The PDK used here is IHP SG13G2 with a modified .lib file: the timing, capacitance and power values were changed, while the .lef, .gds and wire RC files are unchanged. All results below are for the modified .lib, and differ from what the original PDK gives.

[src/rtl/dom_sqscmul_gf2_sched_pkg.sv]
// Shared width helpers for the masked GF(2^2) square-scale-multiply scheduler.
package dom_sqscmul_gf2_sched_pkg;

  localparam int unsigned MaxNreq = 8;

  function automatic int unsigned ctrl_clog2(input int unsigned n);
    int unsigned w;
    w = 0;
    for (int unsigned i = 0; i < 32; i++) begin
      if ((32'd1 << i) < n) w = i + 1;
    end
    return w;
  endfunction

  // A single requester still needs a 1-bit id field.
  function automatic int unsigned id_width(input int unsigned nreq);
    return (nreq > 1) ? ctrl_clog2(nreq) : 1;
  endfunction

  function automatic int unsigned z_width(input int unsigned shares);
    return shares * (shares - 1);
  endfunction

  function automatic int unsigned blind_nrnd(input int unsigned shares);
    return (shares * (shares - 1)) / 2;
  endfunction

endpackage

[src/rtl/dom_sqscmul_gf2_sched_if.sv]
// Requester, randomness and multiplier-side signals of the scheduler.
interface dom_sqscmul_gf2_sched_if #(
  parameter int unsigned SHARES = 2,
  parameter int unsigned NREQ   = 4
);
  import dom_sqscmul_gf2_sched_pkg::*;

  localparam int unsigned IDW  = id_width(NREQ);
  localparam int unsigned ZW   = z_width(SHARES);
  localparam int unsigned BRND = blind_nrnd(SHARES);

  logic [NREQ-1:0]          req;
  logic [NREQ*4*SHARES-1:0] x;
  logic [NREQ-1:0]          gnt;
  logic                     rnd_valid;
  logic [ZW+2*BRND-1:0]     rnd;
  logic                     rnd_take;
  logic [4*SHARES-1:0]      mul_x;
  logic [ZW-1:0]            mul_z;
  logic [2*BRND-1:0]        mul_b;
  logic [2*SHARES-1:0]      mul_q;
  logic [NREQ-1:0]          rsp_valid;
  logic [IDW-1:0]           rsp_id;
  logic [2*SHARES-1:0]      q;

  modport slave (
    input  req, x, rnd_valid, rnd, mul_q,
    output gnt, rnd_take, mul_x, mul_z, mul_b, rsp_valid, rsp_id, q
  );

  modport master (
    output req, x, rnd_valid, rnd, mul_q,
    input  gnt, rnd_take, mul_x, mul_z, mul_b, rsp_valid, rsp_id, q
  );

endinterface

[src/rtl/dom_sqscmul_gf2_sched_rr_arbiter.sv]
// Round-robin arbiter: combinational one-hot grant, pointer advances past each winner.
module dom_sqscmul_gf2_sched_rr_arbiter
  import dom_sqscmul_gf2_sched_pkg::*;
#(
  parameter  int unsigned NREQ = 4,
  localparam int unsigned IDW  = id_width(NREQ)
) (
  input  logic            i_clk,
  input  logic            i_rst_n,
  input  logic [NREQ-1:0] i_req,
  input  logic            i_en,
  output logic [NREQ-1:0] o_gnt,
  output logic [IDW-1:0]  o_id
);

  logic [IDW-1:0] r_ptr;
  logic [IDW-1:0] w_ptr_nxt;
  logic [IDW-1:0] w_idx;
  logic [IDW-1:0] w_cand;
  logic           w_found;
  logic           w_fire;

  // Scan from the pointer upward with wrap; first requester found wins.
  always_comb begin
    w_found = 1'b0;
    w_idx   = '0;
    w_cand  = '0;
    for (int unsigned k = 0; k < NREQ; k++) begin
      w_cand = IDW'((32'(r_ptr) + k) % NREQ);
      if (!w_found && i_req[w_cand]) begin
        w_found = 1'b1;
        w_idx   = w_cand;
      end
    end
  end

  assign w_fire    = i_en & w_found;
  assign o_id      = w_idx;
  assign w_ptr_nxt = (w_idx == IDW'(NREQ - 1)) ? '0 : w_idx + 1'b1;

  always_comb begin
    o_gnt = '0;
    if (w_fire) o_gnt[w_idx] = 1'b1;
  end

  always_ff @(posedge i_clk or negedge i_rst_n) begin
    if (!i_rst_n) begin
      r_ptr <= '0;
    end else if (w_fire) begin
      r_ptr <= w_ptr_nxt;
    end
  end

endmodule

[src/rtl/dom_sqscmul_gf2_sched.sv]
// Shares one pipelined masked GF(2^2) sqscmul unit between NREQ requesters; results
// return tagged with the owner id after LATENCY cycles.
module dom_sqscmul_gf2_sched
  import dom_sqscmul_gf2_sched_pkg::*;
#(
  parameter int unsigned SHARES  = 2,
  parameter int unsigned NREQ    = 4,
  parameter int unsigned LATENCY = 1
) (
  input logic                   i_clk,
  input logic                   i_rst_n,
  dom_sqscmul_gf2_sched_if.slave io_bus
);

  localparam int unsigned IDW  = id_width(NREQ);
  localparam int unsigned ZW   = z_width(SHARES);
  localparam int unsigned BRND = blind_nrnd(SHARES);
  localparam int unsigned OPW  = 4 * SHARES;
  localparam int unsigned QW   = 2 * SHARES;

  logic            w_issue;
  logic [NREQ-1:0] w_gnt;
  logic [IDW-1:0]  w_win;
  logic [OPW-1:0]  w_mul_x;
  logic            r_vld [LATENCY];
  logic [IDW-1:0]  r_id  [LATENCY];
  logic            w_last_vld;
  logic [IDW-1:0]  w_last_id;

  assign w_issue = io_bus.rnd_valid & (|io_bus.req);

  dom_sqscmul_gf2_sched_rr_arbiter #(
    .NREQ(NREQ)
  ) u_arb (
    .i_clk  (i_clk),
    .i_rst_n(i_rst_n),
    .i_req  (io_bus.req),
    .i_en   (io_bus.rnd_valid),
    .o_gnt  (w_gnt),
    .o_id   (w_win)
  );

  // AND-OR select keeps every share on its own wires; shares are never combined.
  always_comb begin
    w_mul_x = '0;
    for (int unsigned r = 0; r < NREQ; r++) begin
      w_mul_x = w_mul_x | ({OPW{w_gnt[r]}} & io_bus.x[r*OPW +: OPW]);
    end
  end

  assign io_bus.gnt      = w_gnt;
  assign io_bus.rnd_take = w_issue;
  assign io_bus.mul_x    = w_mul_x;
  assign io_bus.mul_z    = {ZW{w_issue}} & io_bus.rnd[ZW-1:0];
  assign io_bus.mul_b    = {(2*BRND){w_issue}} & io_bus.rnd[ZW +: 2*BRND];

  always_ff @(posedge i_clk or negedge i_rst_n) begin
    if (!i_rst_n) begin
      for (int unsigned i = 0; i < LATENCY; i++) begin
        r_vld[i] <= 1'b0;
        r_id[i]  <= '0;
      end
    end else begin
      r_vld[0] <= w_issue;
      r_id[0]  <= w_win;
      for (int unsigned i = 1; i < LATENCY; i++) begin
        r_vld[i] <= r_vld[i-1];
        r_id[i]  <= r_id[i-1];
      end
    end
  end

  assign w_last_vld = r_vld[LATENCY-1];
  assign w_last_id  = r_id[LATENCY-1];

  always_comb begin
    io_bus.rsp_valid = '0;
    if (w_last_vld) io_bus.rsp_valid[w_last_id] = 1'b1;
  end

  assign io_bus.rsp_id = w_last_id;
  assign io_bus.q      = {QW{w_last_vld}} & io_bus.mul_q;

endmodule
[src/flat_wrapper.sv]
// flat-port wrapper written by rule: the top's interface ports become plain ports
module dom_sqscmul_gf2_sched_flat import dom_sqscmul_gf2_sched_pkg::*;
#(
  parameter int unsigned SHARES  = 2,
  parameter int unsigned NREQ    = 4,
  parameter int unsigned LATENCY = 1
)
  (i_clk, i_rst_n, io_bus_req, io_bus_x, io_bus_rnd_valid, io_bus_rnd, io_bus_mul_q, io_bus_gnt, io_bus_rnd_take, io_bus_mul_x, io_bus_mul_z, io_bus_mul_b, io_bus_rsp_valid, io_bus_rsp_id, io_bus_q);
  dom_sqscmul_gf2_sched_if #(.SHARES(SHARES), .NREQ(NREQ)) io_bus_i ();
  input logic i_clk;
  input logic i_rst_n;
  input wire logic [$bits(io_bus_i.req)-1:0] io_bus_req;
  input wire logic [$bits(io_bus_i.x)-1:0] io_bus_x;
  input wire logic [$bits(io_bus_i.rnd_valid)-1:0] io_bus_rnd_valid;
  input wire logic [$bits(io_bus_i.rnd)-1:0] io_bus_rnd;
  input wire logic [$bits(io_bus_i.mul_q)-1:0] io_bus_mul_q;
  output wire logic [$bits(io_bus_i.gnt)-1:0] io_bus_gnt;
  output wire logic [$bits(io_bus_i.rnd_take)-1:0] io_bus_rnd_take;
  output wire logic [$bits(io_bus_i.mul_x)-1:0] io_bus_mul_x;
  output wire logic [$bits(io_bus_i.mul_z)-1:0] io_bus_mul_z;
  output wire logic [$bits(io_bus_i.mul_b)-1:0] io_bus_mul_b;
  output wire logic [$bits(io_bus_i.rsp_valid)-1:0] io_bus_rsp_valid;
  output wire logic [$bits(io_bus_i.rsp_id)-1:0] io_bus_rsp_id;
  output wire logic [$bits(io_bus_i.q)-1:0] io_bus_q;
  assign io_bus_i.req = io_bus_req;
  assign io_bus_i.x = io_bus_x;
  assign io_bus_i.rnd_valid = io_bus_rnd_valid;
  assign io_bus_i.rnd = io_bus_rnd;
  assign io_bus_i.mul_q = io_bus_mul_q;
  assign io_bus_gnt = io_bus_i.gnt;
  assign io_bus_rnd_take = io_bus_i.rnd_take;
  assign io_bus_mul_x = io_bus_i.mul_x;
  assign io_bus_mul_z = io_bus_i.mul_z;
  assign io_bus_mul_b = io_bus_i.mul_b;
  assign io_bus_rsp_valid = io_bus_i.rsp_valid;
  assign io_bus_rsp_id = io_bus_i.rsp_id;
  assign io_bus_q = io_bus_i.q;
  dom_sqscmul_gf2_sched #(.SHARES(SHARES), .NREQ(NREQ), .LATENCY(LATENCY)) u_core (.i_clk(i_clk), .i_rst_n(i_rst_n), .io_bus(io_bus_i));
endmodule
[config.mk]
export PLATFORM = ihp-sg13g2
export DESIGN_NAME = dom_sqscmul_gf2_sched_flat
export DESIGN_NICKNAME = d
export VERILOG_FILES = /design/src/rtl/dom_sqscmul_gf2_sched_pkg.sv /design/src/rtl/dom_sqscmul_gf2_sched_if.sv /design/src/rtl/dom_sqscmul_gf2_sched_rr_arbiter.sv /design/src/rtl/dom_sqscmul_gf2_sched.sv /design/src/flat_wrapper.sv
export SDC_FILE = /design/constraint.sdc
export NUM_CORES = 1
export LEC_CHECK = 0
export ABC_AREA = 1
export BUFFER_PORTS_ARGS = -buffer_cell sg13g2_buf_2
export CORE_AREA = 24 24 87 90
export DETAILED_ROUTE_END_ITERATION = 6
export DIE_AREA = 0 0 111 114
export LIB_FILES = /design/modified/sg13g2_stdcell_typ_1p20V_25C.lib
export PLACE_DENSITY = 0.91
export SYNTH_ARGS = -nofsm -noshare
export SYNTH_HDL_FRONTEND = slang
export SYNTH_SLANG_ARGS = --single-unit
[constraint.sdc]
create_clock -name i_clk -period 1.5 [get_ports i_clk]
set_input_delay 0.075 -clock i_clk [delete_from_list [all_inputs] [get_ports i_clk]]
set_output_delay 0.075 -clock i_clk [all_outputs]
set_load 0.03 [all_outputs]
[ihp-sg13g2_excerpts/config.mk]
# From ihp-sg13g2/config.mk (excerpt)
# The design's config.mk overrides what is set with ?=.
export DONT_USE_CELLS += \
sg13g2_lgcp_1 \
sg13g2_sighold \
sg13g2_slgcp_1 \
sg13g2_dfrbp_2
export CORE_MARGIN ?= 17.5
export PLACE_DENSITY ?= 0.65
export MIN_ROUTING_LAYER    ?= Metal2
export MAX_ROUTING_LAYER    ?= Metal5
[ihp-sg13g2_excerpts/tech.lef]
# From ihp-sg13g2/lef/sg13g2_tech.lef (excerpt)
LAYER Metal1
  TYPE ROUTING ;
  DIRECTION HORIZONTAL ;
  PITCH 0.42 ;
  WIDTH 0.16 ;
END Metal1
LAYER Metal2
  TYPE ROUTING ;
  DIRECTION VERTICAL ;
  PITCH 0.48 ;
  WIDTH 0.20 ;
END Metal2
LAYER Metal3
  TYPE ROUTING ;
  DIRECTION HORIZONTAL ;
  PITCH 0.42 ;
  WIDTH 0.20 ;
END Metal3
LAYER Metal4
  TYPE ROUTING ;
  DIRECTION VERTICAL ;
  PITCH 0.48 ;
  WIDTH 0.20 ;
END Metal4
LAYER Metal5
  TYPE ROUTING ;
  DIRECTION HORIZONTAL ;
  PITCH 0.42 ;
  WIDTH 0.20 ;
END Metal5
# From ihp-sg13g2/lef/sg13g2_stdcell.lef (excerpt)
SITE CoreSite
  CLASS CORE ;
  SIZE 0.48 BY 3.78 ;
END CoreSite
[ihp-sg13g2_excerpts/setRC.tcl]
# From ihp-sg13g2/setRC.tcl (excerpt)
# Resistance in kohm and capacitance in pF, per um of wire. Final timing uses extracted values instead.
set_layer_rc -layer Metal2 -resistance 2.53519E-03 -capacitance 1.69121E-04
set_layer_rc -layer Metal3 -resistance 1.54329E-03 -capacitance 1.82832E-04
set_layer_rc -layer Metal4 -resistance 6.31424E-04 -capacitance 1.66454E-04
set_layer_rc -layer Metal5 -resistance 6.84051E-04 -capacitance 8.57431E-05
set_wire_rc -signal -resistance 2.07259E-03 -capacitance 1.73072E-04
set_wire_rc -clock -resistance 2.48603E-03 -capacitance 1.44812E-04
[ihp-sg13g2_excerpts/modified/cells.lib]
/* Modified .lib (not the original IHP SG13G2 values) */
/* Excerpt of the modified library that the flow read. It holds, for a selection of cell families,
   the type with the most instances after synthesis of the first run. Some cells of the worst setup
   path after synthesis of the first run are included. Some of that path's arcs have their delay
   table, with only the index points near the path's slews and loads. Further tables are examples,
   with their first few index points only. Everything else is left out. */
/* /design/modified/sg13g2_stdcell_typ_1p20V_25C.lib (modified) */
library (sg13g2_stdcell_typ_1p20V_25C) {
  delay_model : table_lookup;
  capacitive_load_unit (1,pf);
  leakage_power_unit : "1pW";
  time_unit : "1ns";
  voltage_unit : "1V";
  input_threshold_pct_fall : 50;
  input_threshold_pct_rise : 50;
  nom_voltage : 1.2;
  output_threshold_pct_fall : 50;
  output_threshold_pct_rise : 50;
  slew_lower_threshold_pct_fall : 20;
  slew_lower_threshold_pct_rise : 20;
  slew_upper_threshold_pct_fall : 80;
  slew_upper_threshold_pct_rise : 80;
  power_lut_template (POWER_7x7ds1) {
    variable_1 : input_transition_time;
    variable_2 : total_output_net_capacitance;
  }
  lu_table_template (TIMING_DELAY_7x7ds1) {
    variable_1 : input_net_transition;
    variable_2 : total_output_net_capacitance;
  }
  power_lut_template (passive_POWER_7x1ds1) {
    variable_1 : input_transition_time;
  }
  cell (sg13g2_and3_1) {
    area : 12.7008;
    cell_leakage_power : 175.994;
    pin (X) {
      direction : "output";
      function : "(A*B*C)";
      max_capacitance : 0.3;
      timing () {
        related_pin : "A";
        timing_sense : positive_unate;
        timing_type : combinational;
        cell_rise (TIMING_DELAY_7x7ds1) {
          index_1 ("0.0186, 0.0966, 0.174");
          index_2 ("0.001, 0.0234, 0.039");
          values ( \
            "0.0674253, 0.124131, 0.157103", \
            "0.091275, 0.148363, 0.181552", \
            "0.108637, 0.166877, 0.200081" \
          );
        }
      }
    }
    pin (A) {
      direction : "input";
      capacitance : 0.00289072;
    }
    pin (B) {
      direction : "input";
      capacitance : 0.00286643;
    }
    pin (C) {
      direction : "input";
      capacitance : 0.00287563;
    }
  }
  cell (sg13g2_buf_16) {
    area : 45.36;
    pin (X) {
      direction : "output";
      function : "A";
      max_capacitance : 4.8;
      timing () {
        related_pin : "A";
        timing_sense : positive_unate;
        timing_type : combinational;
        cell_rise (TIMING_DELAY_7x7ds1) {
          index_1 ("0.0186, 0.0966, 0.174");
          index_2 ("0.001, 0.3744");
          values ( \
            "0.038619, 0.08966", \
            "0.0645909, 0.116455", \
            "0.0814379, 0.134694" \
          );
        }
      }
    }
    pin (A) {
      direction : "input";
      capacitance : 0.0144924;
    }
  }
  cell (sg13g2_buf_8) {
    area : 23.5872;
    cell_leakage_power : 1115.23;
    pin (X) {
      direction : "output";
      function : "A";
      max_capacitance : 2.4;
    }
    pin (A) {
      direction : "input";
      capacitance : 0.00728091;
    }
  }
  cell (sg13g2_dfrbpq_1) {
    area : 48.9888;
    cell_leakage_power : 653.46;
    pin (Q) {
      direction : "output";
      function : "IQ";
      max_capacitance : 0.3;
      timing () {
        related_pin : "CLK";
        timing_sense : non_unate;
        timing_type : rising_edge;
        cell_rise (TIMING_DELAY_7x7ds1) {
          index_1 ("0.0186, 0.0966, 0.174");
          index_2 ("0.001, 0.0234");
          values ( \
            "0.112545, 0.15952", \
            "0.139596, 0.186985", \
            "0.158077, 0.20538" \
          );
        }
      }
    }
    pin (CLK) {
      direction : "input";
      capacitance : 0.00221574;
      internal_power () {
        rise_power (passive_POWER_7x1ds1) {
          index_1 ("0.0186, 0.0966, 0.174");
          values ( \
            "0.0162388, 0.0156709, 0.0157097" \
          );
        }
      }
    }
    pin (D) {
      direction : "input";
      capacitance : 0.0011357;
    }
    pin (RESET_B) {
      direction : "input";
      capacitance : 0.00406933;
    }
    ff (IQ,IQN) {
      clear : "RESET_B'";
      clocked_on : "CLK";
      next_state : "D";
    }
  }
  cell (sg13g2_inv_1) {
    area : 5.4432;
    cell_leakage_power : 107.105;
    pin (Y) {
      direction : "output";
      function : "!(A)";
      max_capacitance : 0.3;
      internal_power () {
        related_pin : "A";
        rise_power (POWER_7x7ds1) {
          index_1 ("0.0186, 0.0966");
          index_2 ("0.001, 0.0234, 0.039");
          values ( \
            "0.00132098, 0.0016987, 0.00169351", \
            "0.00132059, 0.00148844, 0.00155513" \
          );
        }
      }
    }
    pin (A) {
      direction : "input";
      capacitance : 0.00295347;
    }
  }
  cell (sg13g2_inv_16) {
    area : 34.4736;
    pin (Y) {
      direction : "output";
      function : "!(A)";
      max_capacitance : 4.8;
      timing () {
        related_pin : "A";
        timing_sense : negative_unate;
        timing_type : combinational;
        cell_fall (TIMING_DELAY_7x7ds1) {
          index_1 ("0.0186, 0.0966, 0.174");
          index_2 ("0.001, 0.3744, 0.624");
          values ( \
            "0.0128605, 0.0515694, 0.0752325", \
            "0.0235521, 0.082397, 0.108217", \
            "0.029028, 0.105553, 0.13585" \
          );
        }
      }
    }
    pin (A) {
      direction : "input";
      capacitance : 0.0448468;
    }
  }
  cell (sg13g2_nand2_1) {
    area : 7.2576;
    cell_leakage_power : 92.62;
    pin (Y) {
      direction : "output";
      function : "!(A*B)";
      max_capacitance : 0.3;
      timing () {
        related_pin : "A";
        timing_sense : negative_unate;
        timing_type : combinational;
        cell_fall (TIMING_DELAY_7x7ds1) {
          index_1 ("0.0186, 0.0966, 0.174, 0.3294");
          index_2 ("0.001, 0.0234, 0.039");
          values ( \
            "0.0205015, 0.0844166, 0.12776", \
            "0.0359932, 0.112607, 0.15652", \
            "0.0447254, 0.136815, 0.183729", \
            "0.0566671, 0.174865, 0.229903" \
          );
        }
      }
      internal_power () {
        related_pin : "B";
        rise_power (POWER_7x7ds1) {
          index_1 ("0.0186, 0.0966");
          index_2 ("0.001, 0.0234, 0.039");
          values ( \
            "0.00163043, 0.00175375, 0.00173312", \
            "0.00150292, 0.00163996, 0.00164431" \
          );
        }
      }
    }
    pin (A) {
      direction : "input";
      capacitance : 0.00268391;
    }
    pin (B) {
      direction : "input";
      capacitance : 0.00276965;
    }
  }
  cell (sg13g2_nor2_2) {
    area : 10.8864;
    cell_leakage_power : 202.35;
    pin (Y) {
      direction : "output";
      function : "!(A+B)";
      max_capacitance : 0.3;
      timing () {
        related_pin : "A";
        timing_sense : negative_unate;
        timing_type : combinational;
        cell_rise (TIMING_DELAY_7x7ds1) {
          index_1 ("0.0186, 0.0966, 0.174");
          index_2 ("0.001, 0.0234, 0.039, 0.0648");
          values ( \
            "0.0346672, 0.0934586, 0.133373, 0.199092", \
            "0.0552007, 0.12047, 0.161085, 0.227176", \
            "0.0656396, 0.141442, 0.184426, 0.251833" \
          );
        }
      }
    }
    pin (A) {
      direction : "input";
      capacitance : 0.00470069;
    }
    pin (B) {
      direction : "input";
      capacitance : 0.0045395;
    }
  }
  cell (sg13g2_o21ai_1) {
    area : 9.072;
    cell_leakage_power : 268.477;
    pin (Y) {
      direction : "output";
      function : "!((A1+A2)*B1)";
      max_capacitance : 0.3;
      timing () {
        related_pin : "A1";
        timing_sense : negative_unate;
        timing_type : combinational;
        cell_rise (TIMING_DELAY_7x7ds1) {
          index_1 ("0.0186, 0.0966, 0.174");
          index_2 ("0.001, 0.0234");
          values ( \
            "0.0574837, 0.192319", \
            "0.0819995, 0.220188", \
            "0.0979402, 0.244038" \
          );
        }
      }
    }
    pin (A1) {
      direction : "input";
      capacitance : 0.00374242;
    }
    pin (A2) {
      direction : "input";
      capacitance : 0.00370807;
    }
    pin (B1) {
      direction : "input";
      capacitance : 0.00356269;
    }
  }
}
Results with the modified .lib:
### Use of the excerpt's cells after synthesis of the first run

Instances and area
* nand2_1: count 46, total area 333.8 sq um
* inv_1: count 39, total area 212.3 sq um
* dfrbpq_1: count 5, total area 244.9 sq um
* buf_8: count 3, total area 70.8 sq um
* nor2_2: count 3, total area 32.7 sq um
* buf_16: count 1, total area 45.4 sq um
* inv_16: count 1, total area 34.5 sq um
* and3_1: count 1, total area 12.7 sq um
* o21ai_1: count 1, total area 9.1 sq um
* other types (10): count 74, total area 740.3 sq um
* all cells: count 174, total area 1736.4 sq um

### Slew, load and delay along the worst setup path after synthesis of the first run

OpenSTA, ideal clock, no wires.

* path type: flip-flop to output port
* clock arrival at the launching flip-flop: 0.0000 ns

Arcs
* dfrbpq_1: pins CLK->Q, edge in and out rise->rise, input transition 0.0000 ns, fanout 1, load capacitance 0.0147 pF, cell delay 0.1348 ns, output arrival 0.1348 ns
* buf_16: pins A->X, edge in and out rise->rise, input transition 0.0503 ns, fanout 8, load capacitance 0.0682 pF, cell delay 0.0584 ns, output arrival 0.1933 ns
* inv_16: pins A->Y, edge in and out rise->fall, input transition 0.0221 ns, fanout 8, load capacitance 0.0320 pF, cell delay 0.0166 ns, output arrival 0.2099 ns
* nand2_1: pins A->Y, edge in and out fall->rise, input transition 0.0098 ns, fanout 1, load capacitance 0.0029 pF, cell delay 0.0174 ns, output arrival 0.2273 ns
* nand2_1: pins B->Y, edge in and out rise->fall, input transition 0.0203 ns, fanout 1, load capacitance 0.0051 pF, cell delay 0.0359 ns, output arrival 0.2631 ns
* nand2_2: pins A->Y, edge in and out fall->rise, input transition 0.0278 ns, fanout 4, load capacitance 0.0136 pF, cell delay 0.0283 ns, output arrival 0.2915 ns
* nand3_1: pins B->Y, edge in and out rise->fall, input transition 0.0288 ns, fanout 2, load capacitance 0.0054 pF, cell delay 0.0566 ns, output arrival 0.3480 ns
* nand2b_1: pins B->Y, edge in and out fall->rise, input transition 0.0471 ns, fanout 1, load capacitance 0.0029 pF, cell delay 0.0283 ns, output arrival 0.3764 ns
* nand2_1: pins B->Y, edge in and out rise->fall, input transition 0.0218 ns, fanout 1, load capacitance 0.0051 pF, cell delay 0.0362 ns, output arrival 0.4126 ns
* nand2_2: pins A->Y, edge in and out fall->rise, input transition 0.0279 ns, fanout 9, load capacitance 0.0394 pF, cell delay 0.0548 ns, output arrival 0.4674 ns
* inv_4: pins A->Y, edge in and out rise->fall, input transition 0.0651 ns, fanout 9, load capacitance 0.0305 pF, cell delay 0.0334 ns, output arrival 0.5008 ns
* nor2_2: pins A->Y, edge in and out fall->rise, input transition 0.0250 ns, fanout 3, load capacitance 0.0354 pF, cell delay 0.1266 ns, output arrival 0.6273 ns
* nand2_1: pins A->Y, edge in and out rise->fall, input transition 0.1448 ns, fanout 1, load capacitance 0.0026 pF, cell delay 0.0478 ns, output arrival 0.6751 ns
* nand2_1: pins A->Y, edge in and out fall->rise, input transition 0.0343 ns, fanout 1, load capacitance 0.0030 pF, cell delay 0.0225 ns, output arrival 0.6976 ns
* inv_1: pins A->Y, edge in and out rise->fall, input transition 0.0196 ns, fanout 1, load capacitance 0.0051 pF, cell delay 0.0203 ns, output arrival 0.7178 ns
* nand2_2: pins A->Y, edge in and out fall->rise, input transition 0.0153 ns, fanout 1, load capacitance 0.0300 pF, cell delay 0.0414 ns, output arrival 0.7593 ns

* data arrival time: 0.7593 ns
* data required time: 1.4250 ns
* setup slack: 0.6657 ns

Results with the modified .lib:
==> metrics, run 1 <==
status=completed; nets=302; Area Overhead vs Synth=36.1%; Worst path slowest cell=dfrbpq_1; DP Cell Count=250; Gates resized, CTS repair=0; crit-path max FO=8; std cell rows=16; Post-Syn Instances=174; Starting Density=0.457; Clock transition at path regs=20 ps; critical path arrival=1150 ps; CTS HTree Levels=1; worst min-delay path class=primary input to async pin; register bit total from synthesis=5; crit-path cells=nand2_1 -> nand2_1 -> nand2_2 -> nand3_1 -> nand2b_1 -> nand2_1 -> nand2_2 -> inv_4 -> buf_1 -> buf_1 -> nand4_1 -> nand2_1 -> inv_1 -> nand2_2 -> buf_2; unrepaired setup endpoints after global routing=no; Seq/Total Area, Yosys=0.141; CP Class=register to primary output; # diodes=0; Post-Syn Area=0.00174 mm²; clk buf depth=2; reg2reg setup slack=510 ps; worst-margin pin slew=225 ps; CP Capture Type=primary output; first-pass detailed-route iteration total=4; overall routed net length=5310 µm; yosys warns=1; LEAKAGE=181 nW; Net Count, Synth=221; Vias/cell=5.05; Tcrit/Tclk final=0.818; DP Worst Slack=380 ps; setup slack after layout=272 ps; tap cells=0; relative slew slack=0.910; library cells used by synthesis=19; Setup violations, final=0; Wirelength per Cell=20.9 µm; cell family with most CP delay=simple AND/OR/NAND/NOR gates; CTS tree=done; latest clock arrival within the worst-skew pair=90 ps; Int Power=926 µW; final hold viol count=0; die width=111 µm; Worst Clk Skew=0.321 ps; max-fanout violation count=0; critical path required time=1420 ps; drt initial violations=113; min cycle time layout=1230 ps; switching share of total power=0.563; first-pass GRT wire length=8040 µm; Max-cap violations=0; post-layout utilization of the core=0.621; CP most frequent cell=nand2_1; die area=0.0127 mm²; CTS Hold Bufs=0; GPL Wtd Cong=0.593; Non-Filler Instances=254; fmax=815 MHz; share of cells above drive strength 1=0.421; Reg power frac=0.217; total core area=0.00380 mm²; total number of vias=1282; GRT Total Usage=0.0575; DR DRC count=0; pin count of the biggest net entering global routing=9; Detail Placement HPWL=4740 µm; clock sinks=5; crit-path max cell delay=270 ps; Final Max Slew Viols=0; die height=114 µm; Num CTS Buffers=3; syn_area_per_cell=9.98 µm²; grt total ovfl=0; Startpoint Class=register; Post-DRT Antenna Nets=0; vias in the first global route=1278; Comb pwr share=0.748; setup_tns=0 ps; peak supply drop=8340 µV; clock network fraction of total power=0.035; Root Buffer=buf_2; PwrDens=896 mW/mm²; Worst Path Buf+Inv=5; I/O Buffers=73; initial antenna violation count=0; postcts setup bufs=0; Sw Pwr=1.19 mW; total power=2.12 mW; I/O Pins=74
## path summary, 6_finish.rpt
| path | from | endpoint | cells after the start |
|---|---|---|---|
| worst max-delay path | u_core.u_arb.r_ptr[0]$_DFFE_PN0P_ | io_bus_mul_x[7] | 15 |
| worst min-delay path | i_rst_n | u_core.r_vld$_DFF_PN0_ | 1 |
| worst max register to register | u_core.u_arb.r_ptr[0]$_DFFE_PN0P_ | u_core.u_arb.r_ptr[1]$_DFFE_PN0P_ | 12 |
| worst min register to register | u_core.u_arb.r_ptr[1]$_DFFE_PN0P_ | u_core.u_arb.r_ptr[1]$_DFFE_PN0P_ | 2 |
| max in group asynchronous | i_rst_n | u_core.u_arb.r_ptr[1]$_DFFE_PN0P_ | 1 |
| min in group i_clk | io_bus_rnd_valid | u_core.r_vld$_DFF_PN0_ | 3 |
## area by class of cell
type	instances	area, µm²
multi-input cells	119	1070
flip-flops and latches	5	245
repair buffers	83	735
clock buffers	4	36.3
inverters	43	272
fillers	240	1440
## sequential cells by signal, summed over array words and instances, names as in the netlist
signal                count
u_core.io_bus.rsp_id      2
u_core.u_arb.r_ptr        2
u_core.r_vld              1
## synth_stat cells
| library cell | instances | area (µm²) |
|---|---|---|
| buf_4 | 1 | 14.5 |
| inv_16 | 1 | 34.5 |
| and3_1 | 1 | 12.7 |
| inv_1 | 39 | 212 |
| nand3_1 | 24 | 218 |
| buf_16 | 1 | 45.4 |
| nor3_1 | 2 | 18.1 |
| buf_1 | 2 | 14.5 |
| dfrbpq_1 | 5 | 245 |
| nand2_2 | 23 | 250 |
| nand2_1 | 46 | 334 |
| o21ai_1 | 1 | 9.07 |
| nor2_2 | 3 | 32.7 |
| inv_2 | 2 | 14.5 |
| inv_4 | 1 | 10.9 |
| buf_8 | 3 | 70.8 |
| nand4_1 | 16 | 174 |
| nand2b_1 | 2 | 18.1 |
| nor2_1 | 1 | 7.26 |
## metal layers
metal	GRT usage	up-vias	routed length (µm)
Metal5	0	-	0
Metal1	-	699	-
Metal3	0.0892	33	2400
Metal4	0	0	102
Metal2	0.149	550	2810
## power by group through the flow
stage / combinational (mW) / sequential, mW / clock, mW
3_3_place_gp: 1.55 / 0.462 / 0
6_report: 1.58 / 0.460 / 0.0742
3_5_place_dp: 1.58 / 0.462 / 0
4_1_cts: 1.59 / 0.461 / 0.0764
5_1_grt: 1.76 / 0.472 / 0.0848
2_1_floorplan: 1.28 / 0.450 / 0
## layout by cell type, fill, tap and decap left out, drive strengths merged
cell,instances
inv,43
nand2b,2
dfrbpq,5
nand3,24
nand4,16
nor3,2
o21ai,1
nor2,4
buf,87
nand2,69
and3,1
## kinds of logic after synthesis
kind of cell,Yosys count,synth area share
compound gates,1,0.00522
buf+inv,50,0.240
simple gates,118,0.613
flops,5,0.141
## metrics by stage
| step | hold WS [ps] | instance area, µm² |
|---|---|---|
| 2_1_floorplan | 145 | 1740 |
| 3_3_place_gp | 214 | 2330 |
| 3_5_place_dp | 215 | 2330 |
| 4_1_cts | 117 | 2360 |
| 5_1_grt | 116 | 2360 |
| 6_report | 119 | 2360 |
Power figures use the tool's default switching activity.
==> inputs of run 2 (changes only) <==
- CORE_AREA: 24 24 87 90 -> default
- CORE_MARGIN: default -> 24
- CORE_UTILIZATION: default -> 41
- DIE_AREA: 0 0 111 114 -> default
- PLACE_DENSITY: 0.91 -> 0.88
- clock period: 1.5 -> 1 ns (I/O delays scaled with it)
Results with the modified .lib:
==> run 2 against run 1 <==
Against the previous run:
- critical path type unchanged
- first-iteration DRC count down 15%
- highest routed layer unchanged
- via count down 0.86%
- clock power up 47%
- cell area up 11%
- sequential power up 40%
- critical path depth unchanged
- clock-buffer cell count unchanged
- die area up 1.0%
==> metrics, run 2 (synthesis gave the netlist of run 1 again) <==
status=completed; DP Worst Slack=45.6 ps; CTS Hold Bufs=0; critical path required time=950 ps; clock network fraction of total power=0.028; Num CTS Buffers=3; drt initial violations=96; share of cells above drive strength 1=0.454; total number of vias=1271; Reg2Reg Depth=14; Root Buffer=buf_2; final hold viol count=0; worst-margin pin slew=100 ps; max-fanout violation count=0; commonest non-fill, non-tap cell in the layout=buf_2; critical path arrival=880 ps; first-pass detailed-route iteration total=4; relative slew slack=0.960; die height=113 µm; Starting Density=0.443; vias in the first global route=1206; Tcrit/Tclk final=0.928; total power=3.83 mW; DR DRC count=0; Placed Instance Area=0.00235 mm²; pin count of the biggest net entering global routing=9; I/O Buffers=73; worst r2r src=u_core.u_arb.r_ptr[0]$_DFFE_PN0P_; FF-to-FF End=u_core.u_arb.r_ptr[1]$_DFFE_PN0P_; latest clock arrival within the worst-skew pair=90 ps; overall routed net length=5570 µm; # diodes=0; Max-cap violations=0; min cycle time layout=928 ps; clk buf depth=2; fin area=0.00263 mm²; switching share of total power=0.505; CTS HTree Levels=1; setup slack after layout=71.8 ps; Reg power frac=0.169; Startpoint Class=register; total core area=0.00392 mm²; Setup violations, final=0; fmax=1080 MHz; reg2reg setup slack=220 ps; std cell rows=16; initial antenna violation count=0; setup_tns=0 ps; GRT Total Usage=0.0554; crit-path max FO=8; Worst Clk Skew=0.757 ps; CP Capture Type=primary output; CP Class=register to primary output; GPL Wtd Cong=0.604; die area=0.0128 mm²; peak supply drop=33300 µV; worst min-delay path class=primary input to async pin; Detail Placement HPWL=4680 µm; Post-DRT Antenna Nets=0; most frequent cells in the layout=buf_2 (74), nand2_1 (44), inv_1 (38); LEAKAGE=172 nW; Area Overhead vs Synth=51.4%; Final Max Slew Viols=0; Int Power=1.90 mW; unrepaired setup endpoints after global routing=yes; Wirelength per Cell=20.7 µm; grt total ovfl=0; Clock transition at path regs=20 ps; clock sinks=5; fillers=231; worst hold slack=94.9 ps; Sw Pwr=1.93 mW; tap cells=0; die width=113 µm; first-pass GRT wire length=7850 µm; Comb pwr share=0.803; PwrDens=1460 mW/mm²; nets=317; I/O Pins=74; CTS tree=done; Vias/cell=4.72
==> run 2: changes by cell type in the layout (fill, tap and decap cells not counted), sizes merged <==
cell / delta
buf: +15
==> run 2: timing repair <==
item | in CTS | in global routing
resized for setup | 3 | 30
cloned | 0 | 0
setup endpoints to repair | 10 | 11
pin swaps | 1 | 7
setup buffers | 1 | 11
==> run 2: worst max-delay path, stage by stage, from the launching register on <==
cell	delay (ps)
dfrbpq_1	130
buf_8	60
inv_16	20
nand2_2	20
nand2_2	40
nand2_2	30
nand3_1	60
nand3_1	50
nand3_1	80
inv_2	30
buf_2	60
nand3_1	50
nand2_1	30
inv_1	20
nand2_2	20
buf_4	70
==> run 2: worst max-delay path by stage <==
stage,startpoint,slack (ps),cells past startpoint,endpoint
CTS,u_core.u_arb.r_ptr[0]$_DFFE_PN0P_,0.2,15,io_bus_mul_x[6]
floorplan,u_core.u_arb.r_ptr[0]$_DFFE_PN0P_,190,15,io_bus_mul_x[7]
global placement,u_core.u_arb.r_ptr[0]$_DFFE_PN0P_,70,16,io_bus_mul_x[1]
global route,u_core.u_arb.r_ptr[0]$_DFFE_PN0P_,-20,15,io_bus_mul_x[7]
finish,u_core.u_arb.r_ptr[0]$_DFFE_PN0P_,70,15,io_bus_mul_x[5]
detailed placement,u_core.u_arb.r_ptr[0]$_DFFE_PN0P_,50,16,io_bus_mul_x[4]
==> run 2: layout make-up <==
type                            instances  area, µm²  share of cell area
Inverter                               43        274               0.104
Timing Repair Buffer                   98        987               0.375
Multi-Input combinational cell        119       1090               0.413
Sequential cell                         5        247              0.0939
Clock buffer                            4       36.3              0.0138
==> run 2: power groups by stage <==
| stage | logic (mW) | clock network (mW) | registers (mW) |
|---|---|---|---|
| finish | 3.08 | 0.109 | 0.646 |
| CTS | 2.50 | 0.109 | 0.637 |
| global route | 3.37 | 0.122 | 0.661 |
| floorplan | 1.92 | 0 | 0.674 |
| global placement | 2.42 | 0 | 0.637 |
| detailed placement | 2.47 | 0 | 0.639 |
==> run 2: layer usage <==
metal / GRT usage / vias to the layer above / wire [µm]
Metal2: 0.146 / 521 / 3160
Metal1: - / 727 / -
Metal5: 0 / - / 0
Metal4: 0 / 0 / 118
Metal3: 0.0828 / 23 / 2290
==> run 2: through the flow <==
step / utilization / std cells
after CTS: 0.613 / 258
after detailed placement: 0.600 / 253
after floorplan: - / 174
after global placement: 0.600 / 253
after global routing: 0.671 / 269
final: 0.671 / 269
==> inputs of run 3 (changes only) <==
- CAP_MARGIN: default -> 20
- CORE_UTILIZATION: 41 -> 39
- SYNTH_HIERARCHICAL: default -> 1
Results with the modified .lib:
==> run 3 against run 2 <==
Against the previous run:
- sequential share of layout area increased by 0.41 points
- total power decreased by 14%
- register-to-register slack about the same
- utilization increased by 4.1 points
- largest power group unchanged
- clock power about the same
- highest routed layer unchanged
- routed wire length increased by 1.8%
- global-route usage increased by 0.28 points
- flip-flop and latch count unchanged
- non-clock buffer count decreased by 7
- critical path type unchanged
==> metrics, run 3 <==
critical path required time=950 ps; Root Buffer=buf_2; critical path arrival=950 ps; fmax=1000 MHz; relative slew slack=0.954; clock sinks=5; syn_area_per_cell=9.89 µm²; Net Count, Synth=203; die area=0.0123 mm²; Tcrit/Tclk final=0.999; Clock transition at path regs=20 ps; nets=297; die height=111 µm; overall routed net length=5670 µm; most frequent cells in the layout=buf_2 (78), nand2_1 (47), nand2_2 (46); worst-margin pin slew=115 ps; Detail Placement HPWL=4630 µm; clock network fraction of total power=0.034; DR WL Metal4=37 µm; DR WL Metal3=2460 µm; # diodes=0; I/O Pins=74; Non-Filler Instances=249; Final Max Slew Viols=0; clk buf depth=2; drt initial violations=64; first-pass GRT wire length=7890 µm; first-pass detailed-route iteration total=4; Seq/Total Area, Yosys=0.159; grt total ovfl=0; worst r2r src=u_core/u_arb/r_ptr[0]$_DFFE_PN0P_; WL Metal2=3170 µm; peak supply drop=13400 µV; Hold Path End=u_core/r_vld$_DFF_PN0_; DP Cell Count=239; CTS tree=done; Main synth FF type=dfrbpq_1; Vias/cell=4.96; latest clock arrival within the worst-skew pair=90 ps; Reg2Reg Depth=14; share of Yosys cell area claimed by the top area cell type=0.301; register bit total from synthesis=5; CTS HTree Levels=1; total number of vias=1234; Startpoint Class=register; I/O Buffers=73; DR DRC count=0; Area Overhead vs Synth=64.5%; status=completed; worst min-delay path class=primary input to register; Int Power=1.63 mW; Wirelength per Cell=22.8 µm; final hold viol count=0; Setup violations, final=0; pin count of the biggest net entering global routing=9; vias in the first global route=1234; FF-to-FF End=u_core/u_arb/r_ptr[1]$_DFFE_PN0P_; hold depth=3; fin area=0.00254 mm²; CP Capture Type=primary output; Post-DRT Antenna Nets=0; unrepaired setup endpoints after global routing=yes; yosys warns=5; hold path startpoint=io_bus_rnd_valid; Reg power frac=0.199; Max-cap violations=0; commonest non-fill, non-tap cell in the layout=buf_2; Sw Pwr=1.66 mW; GPL Wtd Cong=0.568; Placed Instance Area=0.00222 mm²; area leader, netlist=nand2_1; fillers=203; share of cells above drive strength 1=0.602; die width=111 µm; Comb pwr share=0.767; CP Class=register to primary output; synth cell count leaders=nand2_1 (64), nand2_2 (29), inv_1 (22); total core area=0.00357 mm²; tap cells=0; reg2reg setup slack=210 ps; Worst Setup SP=u_core/u_arb/r_ptr[0]$_DFFE_PN0P_; switching share of total power=0.505; max-fanout violation count=0; initial antenna violation count=0; LEAKAGE=139 nW; PwrDens=1300 mW/mm²; Post-Syn Area=0.00154 mm²; Worst Clk Skew=1.32 ps; Num CTS Buffers=3; std cell rows=15; GRT Total Usage=0.0582; synth top area cells=nand2_1 (30%), nand2_2 (20%), dfrbpq_1 (16%), inv_1 (7.8%), nand4_1 (6.4%); crit-path max FO=8; Post-Syn Instances=156; Starting Density=0.433; library cells used by synthesis=15; cell with the most instances after synthesis=nand2_1; min cycle time layout=999 ps
[run 3: cell count changes in the layout (fill, tap and decap cells not counted), sizes merged]
cell    before  now
nor2         4   10
nand3       24    9
buf        102   95
nand2       69   93
nand2b       2    0
nand4       16    9
inv         43   24
[run 3: what timing repair did]
action,in CTS,in global routing
hold buffers,0,0
setup buffers,0,6
pin swaps,0,15
endpoints found under the hold margin,0,0
resized for setup,4,46
setup endpoints to repair,8,12
[run 3: through the flow]
step                      total power, mW  hold WS [ps]   util  setup WS [ps]  setup TNS, ps
final                                3.29          86.8  0.711          0.588              0
after global placement               2.62           190  0.623           76.4              0
after floorplan                      2.08           120      -           14.1              0
after global routing                 3.53          88.7  0.711          -66.3           -439
after detailed placement             2.66           186  0.623           58.5              0
after CTS                            2.80          88.7  0.636           4.08              0
[run 3: worst max path at each step]
stage	endpoint	slack, ps	cells after the start
after floorplan	io_bus_mul_x[2]	10	13
after global routing	io_bus_mul_x[2]	-70	15
after detailed placement	io_bus_mul_x[5]	60	15
after global placement	io_bus_mul_x[0]	80	15
final	io_bus_mul_x[2]	0.6	15
after CTS	io_bus_mul_x[5]	4	14
[run 3: routing by layer]
metal,part of all wire,up-vias,global-route usage
Metal1,-,666,-
Metal3,0.43,18,0.0938
Metal5,0,-,0
Metal4,0.0065,0,0
Metal2,0.56,550,0.145
[run 3: power groups by stage]
| stage | sequential, mW | combinational, mW | clock, mW |
|---|---|---|---|
| floorplan | 0.657 | 1.42 | 0 |
| global placement | 0.628 | 1.99 | 0 |
| detailed placement | 0.633 | 2.03 | 0 |
| CTS | 0.631 | 2.05 | 0.112 |
| global route | 0.666 | 2.74 | 0.126 |
| finish | 0.655 | 2.53 | 0.111 |
[run 3: cells by family (layout without fill, tap and decap cells)]
logic type / count (synthesis) / count (layout) / share of synthesized area
and+or+nand+nor: 124 / 124 / 0.701
buffers and inverters: 26 / 119 / 0.134
DFF: 5 / 5 / 0.159
AOI/OAI and AO/OA: 1 / 1 / 0.00588
[run 3: critical path: stages (launching register included)]
cell	delay (ps)
dfrbpq_2	160
inv_4	40
buf_8	50
nand2_2	20
nand2_2	30
nand2_2	20
nand2_2	30
inv_2	30
nand3_1	70
nand3_1	70
nand2_2	50
nor2_2	70
buf_2	70
nand2_1	30
nand4_1	30
buf_4	70
[run 3: cell type report]
type / instances / area [µm²] / area share
sequential: 5 / 249 / 0.0980
multi-input combinational: 125 / 1170 / 0.461
clock buffer: 4 / 36.3 / 0.0143
inverter: 24 / 142 / 0.0558
timing repair buffer: 91 / 940 / 0.371
